### config.mk
export PLATFORM = asap7
export DESIGN_NAME = canny_frame_ctrl_flat
export DESIGN_NICKNAME = d
export VERILOG_FILES = /design/src/rtl/canny_pkg.sv /design/src/rtl/canny_frame_ctrl_if.sv /design/src/rtl/canny_frame_meter.sv /design/src/rtl/canny_frame_ctrl.sv /design/src/flat_wrapper.sv
export SDC_FILE = /design/constraint.sdc
export NUM_CORES = 1
export LEC_CHECK = 0
export ABC_CLOCK_PERIOD_IN_PS = 390
export BUFFER_PORTS_ARGS = -buffer_cell BUFx2_ASAP7_75t_R
export CAP_MARGIN = 20
export CORE_ASPECT_RATIO = 1.4
export CORE_MARGIN = 1
export CORE_UTILIZATION = 40
export CORNER = TC
export CTS_CLUSTER_DIAMETER = 5
export DETAILED_ROUTE_END_ITERATION = 8
export GPL_TIMING_DRIVEN = 0
export PLACE_DENSITY = 0.62
export SLEW_MARGIN = 25
export SYNTH_ARGS = -nofsm -noshare
export SYNTH_HDL_FRONTEND = slang
export SYNTH_SLANG_ARGS = --single-unit
### constraint.sdc
# times in ps, capacitances in fF
create_clock -name clk -period 390 [get_ports clk]
set_clock_uncertainty 5 [all_clocks]
set_input_delay 19.5 -clock clk [delete_from_list [all_inputs] [get_ports clk]]
set_output_delay 19.5 -clock clk [all_outputs]
set_load 1 [all_outputs]
### src/rtl/canny_pkg.sv
// Shared types and defaults for the Canny frame controller slice.
package canny_pkg;

  typedef enum logic [1:0] {
    IDLE,
    WAIT_VS,
    ACTIVE,
    DRAIN
  } state_t;

  localparam int unsigned ERR_PIX  = 0;
  localparam int unsigned ERR_LINE = 1;

  localparam int unsigned DEF_IMG_WIDTH    = 640;
  localparam int unsigned DEF_IMG_HEIGHT   = 480;
  localparam int unsigned DEF_DRAIN_CYCLES = 2 * DEF_IMG_WIDTH + 16;

endpackage

### src/rtl/canny_frame_ctrl_if.sv
// Frame sync bundle: raw input timing in, gated timing out to the pipeline.
interface canny_frame_ctrl_if;

  logic per_frame_vsync;
  logic per_frame_href;
  logic per_frame_clken;
  logic pipe_frame_vsync;
  logic pipe_frame_href;
  logic pipe_frame_clken;

  modport master (
    output per_frame_vsync, per_frame_href, per_frame_clken,
    input  pipe_frame_vsync, pipe_frame_href, pipe_frame_clken
  );

  modport slave (
    input  per_frame_vsync, per_frame_href, per_frame_clken,
    output pipe_frame_vsync, pipe_frame_href, pipe_frame_clken
  );

endinterface

### src/rtl/canny_frame_meter.sv
// Pixel/line counters of an admitted frame and the sticky geometry error flags.
module canny_frame_meter
  import canny_pkg::*;
#(
  parameter int unsigned IMG_WIDTH  = DEF_IMG_WIDTH,
  parameter int unsigned IMG_HEIGHT = DEF_IMG_HEIGHT
) (
  input  logic       clk,
  input  logic       rst_s,
  input  logic       clear,
  input  logic       active,
  input  logic       pix_inc,
  input  logic       line_end,
  input  logic       frame_end,
  output logic [1:0] frame_err
);

  localparam int unsigned PIX_W  = $clog2(IMG_WIDTH + 1);
  localparam int unsigned LINE_W = $clog2(IMG_HEIGHT + 1);

  logic [PIX_W-1:0]  pix_cnt, pix_next;
  logic [LINE_W-1:0] line_cnt, line_next;

  // Saturating next values; the line-end check sees a pixel arriving in the same cycle.
  always_comb begin
    pix_next  = pix_cnt;
    line_next = line_cnt;
    if (pix_inc && (pix_cnt != '1)) pix_next = pix_cnt + PIX_W'(1);
    if (line_end && (line_cnt != '1)) line_next = line_cnt + LINE_W'(1);
  end

  always_ff @(posedge clk or posedge rst_s) begin
    if (rst_s) begin
      pix_cnt   <= '0;
      line_cnt  <= '0;
      frame_err <= '0;
    end else if (clear) begin
      pix_cnt   <= '0;
      line_cnt  <= '0;
      frame_err <= '0;
    end else if (active) begin
      pix_cnt  <= line_end ? '0 : pix_next;
      line_cnt <= line_next;
      if (line_end && (pix_next != PIX_W'(IMG_WIDTH)))
        frame_err[ERR_PIX] <= 1'b1;
      if (frame_end && (line_next != LINE_W'(IMG_HEIGHT)))
        frame_err[ERR_LINE] <= 1'b1;
    end
  end

endmodule

### src/rtl/canny_frame_ctrl.sv
// Frame admission, shadowed threshold commit and drain tracking in front of
// the Canny pipeline.
module canny_frame_ctrl
  import canny_pkg::*;
#(
  parameter int unsigned IMG_WIDTH    = DEF_IMG_WIDTH,
  parameter int unsigned IMG_HEIGHT   = DEF_IMG_HEIGHT,
  parameter int unsigned THR_WIDTH    = 8,
  parameter int unsigned DRAIN_CYCLES = 2 * IMG_WIDTH + 16
) (
  input  logic                 clk,
  input  logic                 rst_s,
  input  logic                 cfg_wr,
  input  logic [THR_WIDTH-1:0] cfg_high_thr,
  input  logic [THR_WIDTH-1:0] cfg_low_thr,
  input  logic                 cfg_bypass,
  input  logic                 cfg_enable,
  canny_frame_ctrl_if.slave    pix,
  output logic [THR_WIDTH-1:0] act_high_thr,
  output logic [THR_WIDTH-1:0] act_low_thr,
  output logic                 act_bypass,
  output logic                 frame_busy,
  output logic                 frame_done,
  output logic [1:0]           frame_err
);

  localparam int unsigned DW = $clog2(DRAIN_CYCLES + 1);

  state_t               state, state_next;
  logic                 vs_d, hs_d;
  logic                 vs_rise, vs_fall, hs_fall;
  logic                 commit, load_drain, gate;
  logic [DW-1:0]        drain_cnt;
  logic [THR_WIDTH-1:0] sh_high, sh_low;
  logic                 sh_bypass;

  assign vs_rise = pix.per_frame_vsync & ~vs_d;
  assign vs_fall = ~pix.per_frame_vsync & vs_d;
  assign hs_fall = ~pix.per_frame_href & hs_d;
  assign gate    = (state == ACTIVE) || commit;

  always_comb begin
    state_next = state;
    commit     = 1'b0;
    load_drain = 1'b0;
    frame_done = 1'b0;
    unique case (state)
      IDLE: if (cfg_enable) state_next = WAIT_VS;
      WAIT_VS: begin
        if (!cfg_enable) begin
          state_next = IDLE;
        end else if (vs_rise) begin
          commit     = 1'b1;
          state_next = ACTIVE;
        end
      end
      ACTIVE: begin
        if (vs_fall) begin
          load_drain = 1'b1;
          state_next = DRAIN;
        end
      end
      DRAIN: begin
        // A new frame cuts the drain short so back-to-back frames are not lost.
        if (vs_rise) begin
          frame_done = 1'b1;
          commit     = 1'b1;
          state_next = ACTIVE;
        end else if (drain_cnt == '0) begin
          frame_done = 1'b1;
          state_next = cfg_enable ? WAIT_VS : IDLE;
        end
      end
      default: state_next = IDLE;
    endcase
  end

  always_ff @(posedge clk or posedge rst_s) begin
    if (rst_s) begin
      state     <= IDLE;
      vs_d      <= 1'b0;
      hs_d      <= 1'b0;
      drain_cnt <= '0;
    end else begin
      state <= state_next;
      vs_d  <= pix.per_frame_vsync;
      hs_d  <= pix.per_frame_href;
      if (load_drain)
        drain_cnt <= DW'(DRAIN_CYCLES - 1);
      else if ((state == DRAIN) && (drain_cnt != '0))
        drain_cnt <= drain_cnt - DW'(1);
    end
  end

  always_ff @(posedge clk or posedge rst_s) begin
    if (rst_s) begin
      pix.pipe_frame_vsync <= 1'b0;
      pix.pipe_frame_href  <= 1'b0;
      pix.pipe_frame_clken <= 1'b0;
    end else begin
      pix.pipe_frame_vsync <= gate & pix.per_frame_vsync;
      pix.pipe_frame_href  <= gate & pix.per_frame_href;
      pix.pipe_frame_clken <= gate & pix.per_frame_clken;
    end
  end

  // Commit reads the shadow before a coincident cfg_wr lands in it.
  always_ff @(posedge clk or posedge rst_s) begin
    if (rst_s) begin
      sh_high      <= '0;
      sh_low       <= '0;
      sh_bypass    <= 1'b0;
      act_high_thr <= '0;
      act_low_thr  <= '0;
      act_bypass   <= 1'b0;
      frame_busy   <= 1'b0;
    end else begin
      if (cfg_wr) begin
        sh_high   <= cfg_high_thr;
        sh_low    <= cfg_low_thr;
        sh_bypass <= cfg_bypass;
      end
      if (commit) begin
        act_high_thr <= sh_high;
        act_low_thr  <= (sh_low > sh_high) ? sh_high : sh_low;
        act_bypass   <= sh_bypass;
      end
      if (commit)
        frame_busy <= 1'b1;
      else if (frame_done)
        frame_busy <= 1'b0;
    end
  end

  canny_frame_meter #(
    .IMG_WIDTH (IMG_WIDTH),
    .IMG_HEIGHT(IMG_HEIGHT)
  ) u_meter (
    .clk      (clk),
    .rst_s    (rst_s),
    .clear    (commit),
    .active   (state == ACTIVE),
    .pix_inc  (pix.per_frame_clken & pix.per_frame_href),
    .line_end (hs_fall | (vs_fall & pix.per_frame_href)),
    .frame_end(vs_fall),
    .frame_err(frame_err)
  );

endmodule

### src/flat_wrapper.sv
// flat-port wrapper written by rule: the top's interface ports become plain ports
module canny_frame_ctrl_flat import canny_pkg::*;
#(
  parameter int unsigned IMG_WIDTH    = DEF_IMG_WIDTH,
  parameter int unsigned IMG_HEIGHT   = DEF_IMG_HEIGHT,
  parameter int unsigned THR_WIDTH    = 8,
  parameter int unsigned DRAIN_CYCLES = 2 * IMG_WIDTH + 16
)
  (clk, rst_s, cfg_wr, cfg_high_thr, cfg_low_thr, cfg_bypass, cfg_enable, act_high_thr, act_low_thr, act_bypass, frame_busy, frame_done, frame_err, pix_per_frame_vsync, pix_per_frame_href, pix_per_frame_clken, pix_pipe_frame_vsync, pix_pipe_frame_href, pix_pipe_frame_clken);
  canny_frame_ctrl_if pix_i ();
  input  logic clk;
  input  logic rst_s;
  input  logic cfg_wr;
  input  logic [THR_WIDTH-1:0] cfg_high_thr;
  input  logic [THR_WIDTH-1:0] cfg_low_thr;
  input  logic cfg_bypass;
  input  logic cfg_enable;
  output logic [THR_WIDTH-1:0] act_high_thr;
  output logic [THR_WIDTH-1:0] act_low_thr;
  output logic act_bypass;
  output logic frame_busy;
  output logic frame_done;
  output logic [1:0] frame_err;
  input wire logic [$bits(pix_i.per_frame_vsync)-1:0] pix_per_frame_vsync;
  input wire logic [$bits(pix_i.per_frame_href)-1:0] pix_per_frame_href;
  input wire logic [$bits(pix_i.per_frame_clken)-1:0] pix_per_frame_clken;
  output wire logic [$bits(pix_i.pipe_frame_vsync)-1:0] pix_pipe_frame_vsync;
  output wire logic [$bits(pix_i.pipe_frame_href)-1:0] pix_pipe_frame_href;
  output wire logic [$bits(pix_i.pipe_frame_clken)-1:0] pix_pipe_frame_clken;
  assign pix_i.per_frame_vsync = pix_per_frame_vsync;
  assign pix_i.per_frame_href = pix_per_frame_href;
  assign pix_i.per_frame_clken = pix_per_frame_clken;
  assign pix_pipe_frame_vsync = pix_i.pipe_frame_vsync;
  assign pix_pipe_frame_href = pix_i.pipe_frame_href;
  assign pix_pipe_frame_clken = pix_i.pipe_frame_clken;
  canny_frame_ctrl #(.IMG_WIDTH(IMG_WIDTH), .IMG_HEIGHT(IMG_HEIGHT), .THR_WIDTH(THR_WIDTH), .DRAIN_CYCLES(DRAIN_CYCLES)) u_core (.clk(clk), .rst_s(rst_s), .cfg_wr(cfg_wr), .cfg_high_thr(cfg_high_thr), .cfg_low_thr(cfg_low_thr), .cfg_bypass(cfg_bypass), .cfg_enable(cfg_enable), .pix(pix_i), .act_high_thr(act_high_thr), .act_low_thr(act_low_thr), .act_bypass(act_bypass), .frame_busy(frame_busy), .frame_done(frame_done), .frame_err(frame_err));
endmodule
* Yosys cells after proc, flatten, opt, wreduce, memory -nomap -nowiden
Index checks and enable logic that the tools add are counted.
W data, S select, Z words.
** Cells by class
- Equality and inequality tests :: 11
- Order comparisons :: 1
- Reduce and logical (&&, ||, !) cells :: 17
- Bitwise logic cells :: 12
- Mux-type cells :: 32
- Add/sub/neg operators :: 3
** Operator list (number)
- $mux W10 :: 4
- $mux W9 :: 3
- $mux W11 :: 2
- $ne A10 B10 Y1 const B :: 2
- $ne A9 B9 Y1 const B :: 2
- $mux W2 :: 8
- $mux W1 :: 12
- $logic_not A11 Y1 :: 1
- $reduce_bool A11 Y1 :: 1
- $sub A11 B1 Y11 const B :: 1
- $add A10 B1 Y10 const B :: 1
- $reduce_bool A2 Y1 :: 5
- $add A9 B1 Y9 const B :: 1
- $and A1 B1 Y1 :: 8
- $gt A8 B8 Y1 :: 1
- $mux W8 :: 1
- $pmux W2 S4 :: 1
- $logic_and A1 B1 Y1 :: 5
- $eq A2 B2 Y1 const B :: 2
- $reduce_and A2 Y1 :: 2
- $reduce_and A4 Y1 :: 1
- $ne A3 B1 Y1 const B :: 1
- $ne A3 B2 Y1 const B :: 1
- $not A1 Y1 :: 3
- other kinds (7) :: 7
** Word-level totals
- Input bits :: 24
- Register bits :: 74
- Output and inout bits :: 24

* Depth between registers and ports, before layout
Gate-level depths: netlist of run 1.
- Depth in word-level cells :: 11
- Depth in mapped cells :: 8
- Mapped depth without buffers :: 6

* Hierarchy
From an unflattened synthesis of run 1, not the netlist that was laid out.
** Unflattened totals
- Cells, all modules :: 440
- Area total of the unflattened synthesis :: 63.190 sq um
** Modules (own cells, without submodules)
- canny_frame_ctrl :: cells an instance 274, area each 40.722 sq um, instances 1
- canny_frame_meter :: cells an instance 166, area each 22.468 sq um, instances 1

* Least setup slack after synthesis of run 1
Ideal clock, no wire load.
- Path kind :: reg-to-reg
- From :: reg u_core.u_meter.pix_cnt[5]
- To :: reg u_core.u_meter.frame_err[0]
- Period minus slack after synthesis :: 296.9 ps
- Slack :: 93.1 ps
- Data required time :: 357.0 ps
- Cell stages (with the launch flop) :: 8
- Path buffers :: 1
- Arrival :: 263.9 ps
- Cells stage by stage :: DFFASRHQNx1 -> OR3x1 -> OA31x2 -> BUFx6f -> AO32x1 -> AND2x2 -> AND5x1 -> OAI22x1
** Between the ends
- Cells in the longest elaborated chain, start to end :: 7
** Ends and longest elaborated chain
- from (decl) :: RTL line canny_frame_meter.sv:21 : logic [PIX_W-1:0] pix_cnt, pix_next;
- from (signal assigned) :: RTL line canny_frame_meter.sv:42 : pix_cnt <= line_end ? '0 : pix_next;
- branches (longest 2 deep; another with $add A10 B1 Y10)
- $mux W10 (*) :: RTL line canny_frame_meter.sv:28 : if (pix_inc && (pix_cnt != '1)) pix_next = pix_cnt + PIX_W'(1);
- $ne A10 B10 Y1 (*) :: RTL line canny_frame_meter.sv:44 : if (line_end && (pix_next != PIX_W'(IMG_WIDTH)))
- $logic_and A1 B1 Y1 (*) :: RTL line canny_frame_meter.sv:44
- $reduce_bool A2 Y1 (no source line) (*)
- $reduce_and A2 Y1 (no source line) (*)
- to (signal assigned) :: RTL line canny_frame_meter.sv:40 : frame_err <= '0;
- to (signal, indexed assignment) :: RTL line canny_frame_meter.sv:45 : frame_err[ERR_PIX] <= 1'b1;
- to (signal, indexed assignment) :: RTL line canny_frame_meter.sv:47 : frame_err[ERR_LINE] <= 1'b1;
- to (decl) :: RTL line canny_frame_meter.sv:15 : output logic [1:0] frame_err
Every way passes the cells marked *.
A chain may end at the register's enable or synchronous reset.

* Worst setup path in the final report of run 1
- From :: reg u_core.drain_cnt[0]
- To :: out frame_done
** Between the ends
- Cells in the longest elaborated chain, start to end :: 4
** Ends and longest elaborated chain
- from (decl) :: RTL line canny_frame_ctrl.sv:33 : logic [DW-1:0] drain_cnt;
- from (signal assigned) :: RTL line canny_frame_ctrl.sv:89 : drain_cnt <= DW'(DRAIN_CYCLES - 1);
- from (signal assigned) :: RTL line canny_frame_ctrl.sv:91 : drain_cnt <= drain_cnt - DW'(1);
- $logic_not A11 Y1 :: RTL line canny_frame_ctrl.sv:69 : end else if (drain_cnt == '0) begin
- $mux W1 :: RTL line canny_frame_ctrl.sv:69
- $mux W1 :: RTL line canny_frame_ctrl.sv:65 : if (vs_rise) begin
- $mux W1 :: RTL line canny_frame_ctrl.sv:47 : unique case (state)
- to (decl) :: RTL line flat_wrapper.sv:22 : output logic frame_done;
Every way passes these cells.

==> results of run 1 <==
state kept, by name (all words and copies together) (netlist names), 2 cells and up:
name and count:
u_core.drain_cnt 11, u_core.u_meter.pix_cnt 10, u_core.u_meter.line_cnt 9, u_core.act_high_thr 8
u_core.act_low_thr 8, u_core.sh_high 8, u_core.sh_low 8, u_core.state 2
u_core.u_meter.frame_err 2
area by class of cell:
class / instances / area, µm² / share of cell area [%]
inverter: 59 / 2.61 / 3.31
timing repair buffer: 94 / 7.35 / 9.33
tie: 74 / 3.24 / 4.11
multi-input combinational: 287 / 31.1 / 39.5
sequential: 74 / 28.1 / 35.6
clock buffer: 13 / 1.41 / 1.80
tap: 108 / 3.15 / 4.00
buffer: 21 / 1.85 / 2.35
power by group:
part           internal [mW]  switching [mW]
Clock                 0.0636          0.0720
Combinational          0.131           0.115
Sequential             0.265          0.0534
Yosys cell counts (all sizes together):
cell and n:
NAND3 4, AO21 23, OAI22 5, AND5 11, AND2 22, AO211 1, NAND2 38, INV 59
TIEHI 1, OR3 12, AO22 5, OA211 6, OR4 9, NOR2 14, AOI211 1, OA21 40
AND3 12, AOI21 14, XNOR2 12, OR5 3, OR2 8, XOR2 2, BUF 21, OA31 2
NOR3 8, DFFASRHQN 74, AND4 3, OA33 1, OAI21 20, AO32 11
worst max-delay path: cells and delay by family, from the launching register on:
family                 cells  cell delay, ps
AND/OR/NAND/NOR            2             103
AO/OA/AOI/OAI              1              30
buffers and inverters      1              20
flip-flops                 1              77
metrics by stage:
stage,hold WS (ps),cells,area (µm²),total power [mW]
final,2.71,730,78.7,0.700
after global routing,1.03,730,78.7,0.728
after CTS,1.07,730,78.7,0.705
after detailed placement,27.4,672,74.0,0.564
after global placement,27.4,670,73.4,0.559
after floorplan,4.12,515,66.8,0.502
worst max-delay path by stage:
stage / start / to / slack [ps] / cells after the start
2_1_floorplan: u_core.u_meter.pix_cnt[5] / u_core.u_meter.frame_err[0] / 93 / 7
3_3_place_gp: u_core.drain_cnt[1] / u_core.drain_cnt[4] / 83 / 7
3_5_place_dp: u_core.drain_cnt[1] / u_core.drain_cnt[4] / 80 / 7
4_1_cts: u_core.drain_cnt[0] / frame_done / 69 / 4
5_1_grt: u_core.drain_cnt[0] / frame_done / 62 / 4
6_report: u_core.drain_cnt[0] / frame_done / 72 / 4
kinds of logic (layout without fill, tap and decap cells):
group           after synthesis  in the layout
buf+inv                      80            187
other cells                   1             74
xor+xnor                     14             14
compound gates              129            129
flops                        74             74
simple gates                144            144
layer usage:
metal  share of wire (%)  wire [µm]  vias to the layer above
M1                     -          -                     1800
M2                    34        420                     2565
M3                    56        683                      193
M4                   7.0         86                       35
M5                   2.7         33                        0
M6                     0          0                        0
M7                     0          0                        -
==> results_dict.tcl, run 1 <==
set metrics [dict create \
    outcome "completed" \
    crit_type "register to primary output" \
    rrSetupSlack_ps 77 \
    initial_core_util_pct 41.2 \
    crit_slowest_cell "DFFASRHQNx1" \
    synth-simple-area-share_pct 22.6 \
    fin_util_pct 51.0 \
    ctsLongestPathBuffers 2 \
    die_h_um 16.9 \
    io_pins 48 \
    cellLeakagePower_nw 56.5 \
    core-area_um2 154 \
    rows 54 \
    finalSetupViolations 0 \
    crit_path_cell_trace "AND5x1, AND5x1, OA21x2, BUFx2" \
    grt.m3_usage_pct 16.6 \
    drcViolationCount 0 \
    viasPerCell 6.29 \
    cts_tree "built" \
    drv_cap 0 \
    post_cts_resize_count 0 \
    drive_gt1_share_pct 36.5 \
    m4_usage_pct 2.21 \
    tightest_slew_ps 96.4 \
    clk_pin_slew_ps 22 \
    clock-root-buffer "BUFx4" \
    worstPathMaxFanout 5 \
    final_cell_mix "107 x BUFx2, 74 x DFFASRHQNx1, 74 x TIEHIx1, 58 x INVx1, 40 x OA21x2" \
    fin_crit_ps 318 \
    r2r_start "u_core.u_meter.pix_cnt[0]" \
    vias 4593 \
    cp-start-kind "register" \
    yosysSeqAreaShare_pct 44.1 \
    crit_top_cell "AND5x1" \
    wirelength_mm 1.22 \
    r2r_cells 7 \
    die-area_um2 214 \
    yosysWarningCount 1 \
    grt_pass1_wl_mm 2.06 \
    place_congestion 0.534 \
    dp_hpwl_um 927 \
    insertedDiodeCount 0 \
    fill_cells 883 \
    grt_max_degree 32 \
    cts_num_sinks 74 \
    clk_latency_ps 63 \
    syn_inst 442 \
    max_stage_delay_ps 77 \
    synth-adder-area-share_pct 0 \
    cts_hold_buf 45 \
    busiest_layer "M3" \
    synth.top_cell.area_share_pct 44.1 \
    irDropWorstVdd_v 0.00310 \
    critPathRequiredTime_ps 366 \
    area_growth_pct 23.8 \
    rsz0062_at_grt "false" \
    die_w_um 12.7 \
    slew-limit-headroom_pct 69.9 \
    synth_xor_area_share_pct 3.55 \
    htree_levels 3 \
    synth_compound_area_share_pct 22.7 \
    drtIter0Drc 82 \
    period_share_pct 81.6 \
    hold_viol 0 \
    p_per_area_mw_per_mm2 8890 \
    syn-cell-area_um2 63.6 \
    hp-class "input port to asynchronous set/reset pin" \
    wire_per_inst_um 1.67 \
    arrival_ps 294 \
    m2_usage_pct 13.9 \
    synthTopCellsByArea "DFFASRHQNx1 44%, OA21x2 6.4%, NAND2x1 5.1%, INVx1 4.1%, OAI21x1 3.7%" \
    grt_overflow 0 \
    fin_nets 644 \
    cts_setup_buffers 0 \
    grtUsageTotal_pct 7.26 \
    synth_comb_area_leader "compound AO/OA/AOI/OAI gates" \
    port_buffers 47 \
    end_kind "primary output" \
    postRouteAntennaNets 0 \
    synth_top_area_cell "DFFASRHQNx1" \
    place_ws_ps 79.9 \
    drv_slew 0 \
    fin_setup_tns_ps 0 \
    setup_ws_ps 71.8 \
    synth_area_per_cell_um2 0.144 \
    max_freq_mhz 3140 \
    cts_buffers 9 \
    synth-seq-cells 74 \
    yosys.cell_types.count 40 \
    timing.rr.end "u_core.u_meter.frame_err[0]" \
    drtPass1Iterations 4 \
    grt_pass1_vias 4461 \
    final_common_cell "BUFx2" \
]
No activity file was read; power rests on OpenSTA's default activity.
==> run 2: changes to the inputs <==
--- a/config.mk
+++ b/config.mk
@@ -5,7 +5,8 @@
 export SDC_FILE = /design/constraint.sdc
 export NUM_CORES = 1
 export LEC_CHECK = 0
-export ABC_CLOCK_PERIOD_IN_PS = 390
+export ABC_AREA = 1
+export ABC_CLOCK_PERIOD_IN_PS = 320
 export BUFFER_PORTS_ARGS = -buffer_cell BUFx2_ASAP7_75t_R
 export CAP_MARGIN = 20
 export CORE_ASPECT_RATIO = 1.4
==> constraint.sdc (replaced) <==
# times in ps, capacitances in fF
create_clock -name clk -period 320 [get_ports clk]
set_clock_uncertainty 5 [all_clocks]
set_input_delay 16 -clock clk [delete_from_list [all_inputs] [get_ports clk]]
set_output_delay 16 -clock clk [all_outputs]
set_load 1 [all_outputs]
==> results_dict.tcl, run 2 <==
set metrics [dict create \
    yosysWarningCount 1 \
    reg_top3 "u_core.drain_cnt x11, u_core.u_meter.pix_cnt x10, u_core.u_meter.line_cnt x9" \
    period_share_pct 101 \
    cellLeakagePower_nw 58.4 \
    drcViolationCount 0 \
    p_per_area_mw_per_mm2 13100 \
    hp-class "input port to register" \
    seqPwrFrac_pct 36.0 \
    synth-seq-cells 74 \
    drive_gt1_share_pct 33.6 \
    htree_levels 3 \
    max_stage_delay_ps 73 \
    drtIter0Drc 81 \
    synth_compound_area_share_pct 22.2 \
    placed_cell_area_um2 74.4 \
    final_common_cell "BUFx2" \
    max_freq_mhz 3090 \
    fin_crit_ps 323 \
    hold_viol 0 \
    fill_cells 854 \
    worstPathMaxFanout 2 \
    syn_inst 461 \
    setup_ws_ps -3.18 \
    final_cell_mix "117 x BUFx2, 75 x INVx1, 74 x DFFASRHQNx1, 74 x TIEHIx1, 65 x NOR2x1" \
    holdPathStages 4 \
    insertedDiodeCount 0 \
    failed_checks "negative setup slack" \
    async_reset_ff_share_pct 100 \
    hold_ws_ps 2.92 \
    grt_pass1_vias 4512 \
    synthTopCellsByArea "DFFASRHQNx1 44%, NOR2x1 9.5%, INVx1 5.5%, OAI21x1 5.5%, AO21x1 4.9%" \
    cts_tree "built" \
    grt_overflow 0 \
    tightest_slew_ps 88.1 \
    sw_frac_of_total_pct 39.4 \
    rows 55 \
    grt_max_degree 30 \
    grtUsageTotal_pct 7.45 \
    outcome "finished, violations left" \
    internal-power_uw 668 \
    ctsLongestPathBuffers 2 \
    io_pins 48 \
    synth-adder-area-share_pct 0 \
    clk_pin_slew_ps 24 \
    synth_xor_area_share_pct 4.02 \
    largest_reg_flops 11 \
    die-area_um2 215 \
    area_growth_pct 31.8 \
    place_congestion 0.529 \
    die_w_um 12.7 \
    port_buffers 46 \
    crit_slowest_cell "DFFASRHQNx1" \
    slew-limit-headroom_pct 72.5 \
    p_clk_share_pct 17.3 \
    end_kind "primary output" \
    cp-start-kind "register" \
    yosys_most_used_dff "DFFASRHQNx1" \
    synth_most_common_cell "INVx1" \
    yosys-top-cells-count "80 x INVx1, 74 x DFFASRHQNx1, 69 x NOR2x1, 36 x AO21x1, 31 x NAND2x1" \
    rsz0062_at_grt "true" \
    syn-cell-area_um2 63.9 \
    clock-root-buffer "BUFx4" \
    r2r_cells 11 \
    finalSetupViolations 1 \
    synth.top_cell.area_share_pct 43.9 \
    critPathRequiredTime_ps 299 \
    regMostFlops "u_core.drain_cnt" \
    core-area_um2 158 \
    crit_type "register to primary output" \
    clk_latency_ps 64 \
    wirelength_mm 1.23 \
    cts_buffers 9 \
    grt_pass1_wl_mm 2.10 \
    arrival_ps 302 \
    fin_nets 715 \
    power_switching_uw 434 \
    synth_comb_area_leader "simple AND/OR/NAND/NOR gates" \
    crit_path_cell_trace "NAND2x2, NOR2x2, NAND2x2, NOR2x2, NAND2x2, NOR2x2, AO21x1, AND2x2, BUFx3" \
    yosys.cell_types.count 28 \
    yosysSeqAreaShare_pct 43.9 \
    cts_num_sinks 74 \
    p_comb_share_pct 46.7 \
    die_h_um 16.9 \
    drtPass1Iterations 3 \
    initial_core_util_pct 40.4 \
    viasPerCell 5.71 \
    dp_hpwl_um 923 \
    wire_per_inst_um 1.53 \
    vias 4600 \
    fin_area_um2 84.2 \
    drv_slew 0 \
    irDropWorstVdd_v 0.00366 \
    postRouteAntennaNets 0 \
    synth_top_area_cell "DFFASRHQNx1" \
    drv_cap 0 \
    synth-simple-area-share_pct 22.9 \
    synth_area_per_cell_um2 0.139 \
    fin_setup_tns_ps -3.18 \
]
==> run 2: cell types whose count changed after synthesis, sizes merged, moves of 12 or more <==
| cell | change |
|---|---|
| XOR2 | +12 |
| AO21 | +13 |
| OA21 | -38 |
| NOR2 | +59 |
| INV | +23 |
==> run 2: routing by layer <==
metal / global-route usage (%) / vias up / wire length [µm]
M2: 15.0 / 2567 / 461
M6: 0 / 0 / 0
M1: - / 1872 / -
M3: 17.0 / 132 / 683
M5: 2.11 / 0 / 29
M4: 1.78 / 29 / 60
M7: 0 / - / 0
==> run 2: path summary, 6_finish.rpt <==
kind	slack, ps	to	start
hold / removal	3	u_core.sh_bypass	cfg_wr
setup / recovery	-3	frame_done	u_core.drain_cnt[0]
hold reg to reg	52	u_core.frame_busy	u_core.frame_busy
setup reg to reg	0.2	u_core.drain_cnt[1]	u_core.drain_cnt[0]
min in group asynchronous	18	u_core.act_low_thr[7]	rst_s
max in group asynchronous	242	u_core.act_low_thr[3]	rst_s
==> run 2: worst max-delay path: cells and delay by family (launching register included) <==
family	cells	cell delay (ps)
AO/OA/AOI/OAI	1	23
flip-flops	1	73
AND/OR/NAND/NOR	7	124
buffers and inverters	1	18
==> run 2: timing repair <==
action / CTS / global route
hold buffers: 64 / 1
setup endpoints to repair: 31 / 28
pin swaps: 10 / 10
endpoints found under the hold margin: 51 / 2
setup buffers: 21 / 12
resized for setup: 7 / 5
==> run 2: kinds of logic (layout without fill, tap and decap cells) <==
group | after synthesis | in the layout
compound gates | 126 | 126
xor+xnor | 16 | 16
buf+inv | 92 | 254
flops | 74 | 74
other cells | 1 | 74
simple gates | 152 | 152
==> run 2: layout make-up <==
type	count	area, µm²	area share (%)
Buffer	10	0.787	0.935
Clock buffer	13	1.55	1.84
Clock inverter	3	0.248	0.294
Inverter	82	3.75	4.45
Multi-Input combinational cell	294	31.7	37.6
Sequential cell	74	28.1	33.3
Tap cell	110	3.21	3.81
Tie cell	74	3.24	3.84
Timing Repair Buffer	146	11.7	13.9
==> run 2: power by group through the flow <==
stage	sequential [mW]	clock, mW	combinational, mW
3_5_place_dp	0.411	0	0.435
4_1_cts	0.397	0.193	0.508
2_1_floorplan	0.401	0	0.343
3_3_place_gp	0.410	0	0.428
5_1_grt	0.403	0.203	0.543
6_report	0.397	0.191	0.514
==> run 2: metrics by stage <==
stage	utilization, %	power [mW]	setup WS [ps]	std cells
6_report	53.3	1.10	-3.18	806
5_1_grt	53.3	1.15	-18.2	806
4_1_cts	52.5	1.10	-7.04	793
2_1_floorplan	-	0.744	-7.45	534
3_3_place_gp	46.6	0.838	-33.3	690
3_5_place_dp	47.1	0.846	-36.8	692
==> run 3: changes to the inputs <==
--- a/config.mk
+++ b/config.mk
@@ -11,12 +11,12 @@
 export CAP_MARGIN = 20
 export CORE_ASPECT_RATIO = 1.4
 export CORE_MARGIN = 1
-export CORE_UTILIZATION = 40
+export CORE_UTILIZATION = 55
 export CORNER = TC
 export CTS_CLUSTER_DIAMETER = 5
 export DETAILED_ROUTE_END_ITERATION = 8
 export GPL_TIMING_DRIVEN = 0
-export PLACE_DENSITY = 0.62
+export PLACE_DENSITY = 0.79
 export SLEW_MARGIN = 25
 export SYNTH_ARGS = -nofsm -noshare
 export SYNTH_HDL_FRONTEND = slang
==> results_dict.tcl, run 3 (synthesis gave the netlist of run 2 again) <==
set metrics [dict create \
    totalPowerFinal_mw 1.10 \
    die_h_um 14.7 \
    rsz0062_at_grt "true" \
    placed_cell_area_um2 73.8 \
    finalSetupViolations 1 \
    clk_pin_slew_ps 24 \
    end_kind "primary output" \
    wl_m3_um 732 \
    p_per_area_mw_per_mm2 13200 \
    drive_gt1_share_pct 33.6 \
    core-area_um2 113 \
    maxUsedRoutingLayer "M5" \
    drv_slew 0 \
    grt_max_degree 26 \
    slew-limit-headroom_pct 77.2 \
    max_stage_delay_ps 72 \
    hold_ws_ps 4.08 \
    grtUsageTotal_pct 9.98 \
    multi_input_area_um2 31.7 \
    hold_viol 0 \
    outcome "finished, violations left" \
    initial_core_util_pct 56.7 \
    postRouteAntennaNets 0 \
    wl_m4_um 92 \
    die-area_um2 164 \
    critPathLaunch "u_core.drain_cnt[0]" \
    final_common_cell "BUFx2" \
    drv_cap 0 \
    irDropWorstVdd_v 0.00426 \
    area_growth_pct 30.8 \
    drtPass1Iterations 4 \
    cp-start-kind "register" \
    cts_num_sinks 74 \
    fin_nets 713 \
    cellLeakagePower_nw 58.3 \
    ctsLongestPathBuffers 2 \
    final_cell_mix "117 x BUFx2, 76 x INVx1, 74 x DFFASRHQNx1, 74 x TIEHIx1, 65 x NOR2x1" \
    place_inst 674 \
    place_congestion 0.534 \
    max_freq_mhz 3090 \
    clock-root-buffer "BUFx4" \
    io_pins 48 \
    drcViolationCount 0 \
    cts_tree "built" \
    period_share_pct 101 \
    final_cell_count_no_fill 786 \
    tightest_slew_ps 73.1 \
    largest_reg_flops 11 \
    r2r_start "u_core.drain_cnt[0]" \
    arrival_ps 303 \
    grt_overflow 0 \
    crit_slowest_cell "DFFASRHQNx1" \
    fill_cells 542 \
    drtIter0Drc 121 \
    insertedDiodeCount 0 \
    wire_per_inst_um 1.63 \
    clk_latency_ps 63 \
    crit_type "register to primary output" \
    fin_area_um2 83.5 \
    failed_checks "negative setup slack" \
    hp-class "input port to register" \
    crit_path_cell_trace "NAND2x2, NOR2x2, NAND2x2, NOR2x2, NAND2x2, NOR2x2, AO21x1, AND2x2, BUFx3" \
    viasPerCell 6.11 \
    vias 4802 \
    die_w_um 11.1 \
    grt_pass1_vias 4591 \
    hp-start "cfg_wr" \
    grt_pass1_wl_mm 2.11 \
    setup_ws_ps -3.97 \
    seqCellArea_um2 28.1 \
    reg_top3 "u_core.drain_cnt x11, u_core.u_meter.pix_cnt x10, u_core.u_meter.line_cnt x9" \
    critPathRequiredTime_ps 299 \
    port_buffers 46 \
    regMostFlops "u_core.drain_cnt" \
    rows 46 \
    htree_levels 3 \
    worstPathMaxFanout 3 \
    wirelength_mm 1.28 \
    dp_hpwl_um 883 \
    cts_buffers 9 \
    fin_crit_ps 324 \
    m2Wirelength_um 427 \
]
==> run 3: per-layer routing <==
layer | track usage, % | up-vias
M7 | 0 | -
M6 | 0 | 0
M5 | 2.46 | 0
M4 | 2.67 | 31
M3 | 22.9 | 235
M2 | 20.1 | 2668
M1 | - | 1868
==> run 3: worst paths after layout <==
kind / endpoint / slack [ps] / cells after the start
setup reg to reg: u_core.drain_cnt[1] / 1 / 11
hold / removal: u_core.sh_bypass / 4 / 4
max in group asynchronous: u_core.state[0] / 229 / 6
setup / recovery: frame_done / -4 / 9
min in group asynchronous: u_core.drain_cnt[2] / 8 / 5
hold reg to reg: u_core.frame_busy / 52 / 1
==> run 3: cell type report <==
type / count / share of cell area (%)
Clock buffer: 13 / 1.89
Buffer: 10 / 0.943
Tap cell: 92 / 3.21
Sequential cell: 74 / 33.6
Inverter: 82 / 4.45
Multi-Input combinational cell: 294 / 38.0
Tie cell: 74 / 3.88
Timing Repair Buffer: 144 / 13.8
Clock inverter: 3 / 0.279
==> run 3: timing repair <==
| action | CTS | global route |
|---|---|---|
| gates resized for setup | 6 | 9 |
| pin swaps | 6 | 6 |
| endpoints found under the hold margin | 51 | 0 |
| setup buffers | 18 | 13 |
| setup endpoints to repair | 31 | 30 |
| hold buffers | 65 | 0 |
==> run 3: worst max-delay path, delay by kind of cell (launching register included) <==
| family | cells | cell delay (ps) |
|---|---|---|
| AOI/OAI and AO/OA | 1 | 24 |
| and+or+nand+nor | 7 | 125 |
| DFF | 1 | 72 |
| buffers and inverters | 1 | 18 |
==> run 3: power breakdown <==
part / switching (mW) / internal [mW] / leakage [nW]
clock network: 0.0972 / 0.0940 / 2.25
logic: 0.272 / 0.243 / 43.9
registers: 0.0654 / 0.332 / 12.2
total: 0.435 / 0.669 / 58.3
==> run 3: metrics by stage <==
| step | setup TNS [ps] | utilization [%] | setup slack (ps) |
|---|---|---|---|
| 6_report | -3.97 | 74.1 | -3.97 |
| 5_1_grt | -70.4 | 74.1 | -19.2 |
| 4_1_cts | -9.14 | 72.8 | -9.14 |
| 3_5_place_dp | -564 | 65.5 | -33.1 |
| 3_3_place_gp | -486 | 64.9 | -29.7 |
| 2_1_floorplan | -7.51 | - | -7.45 |
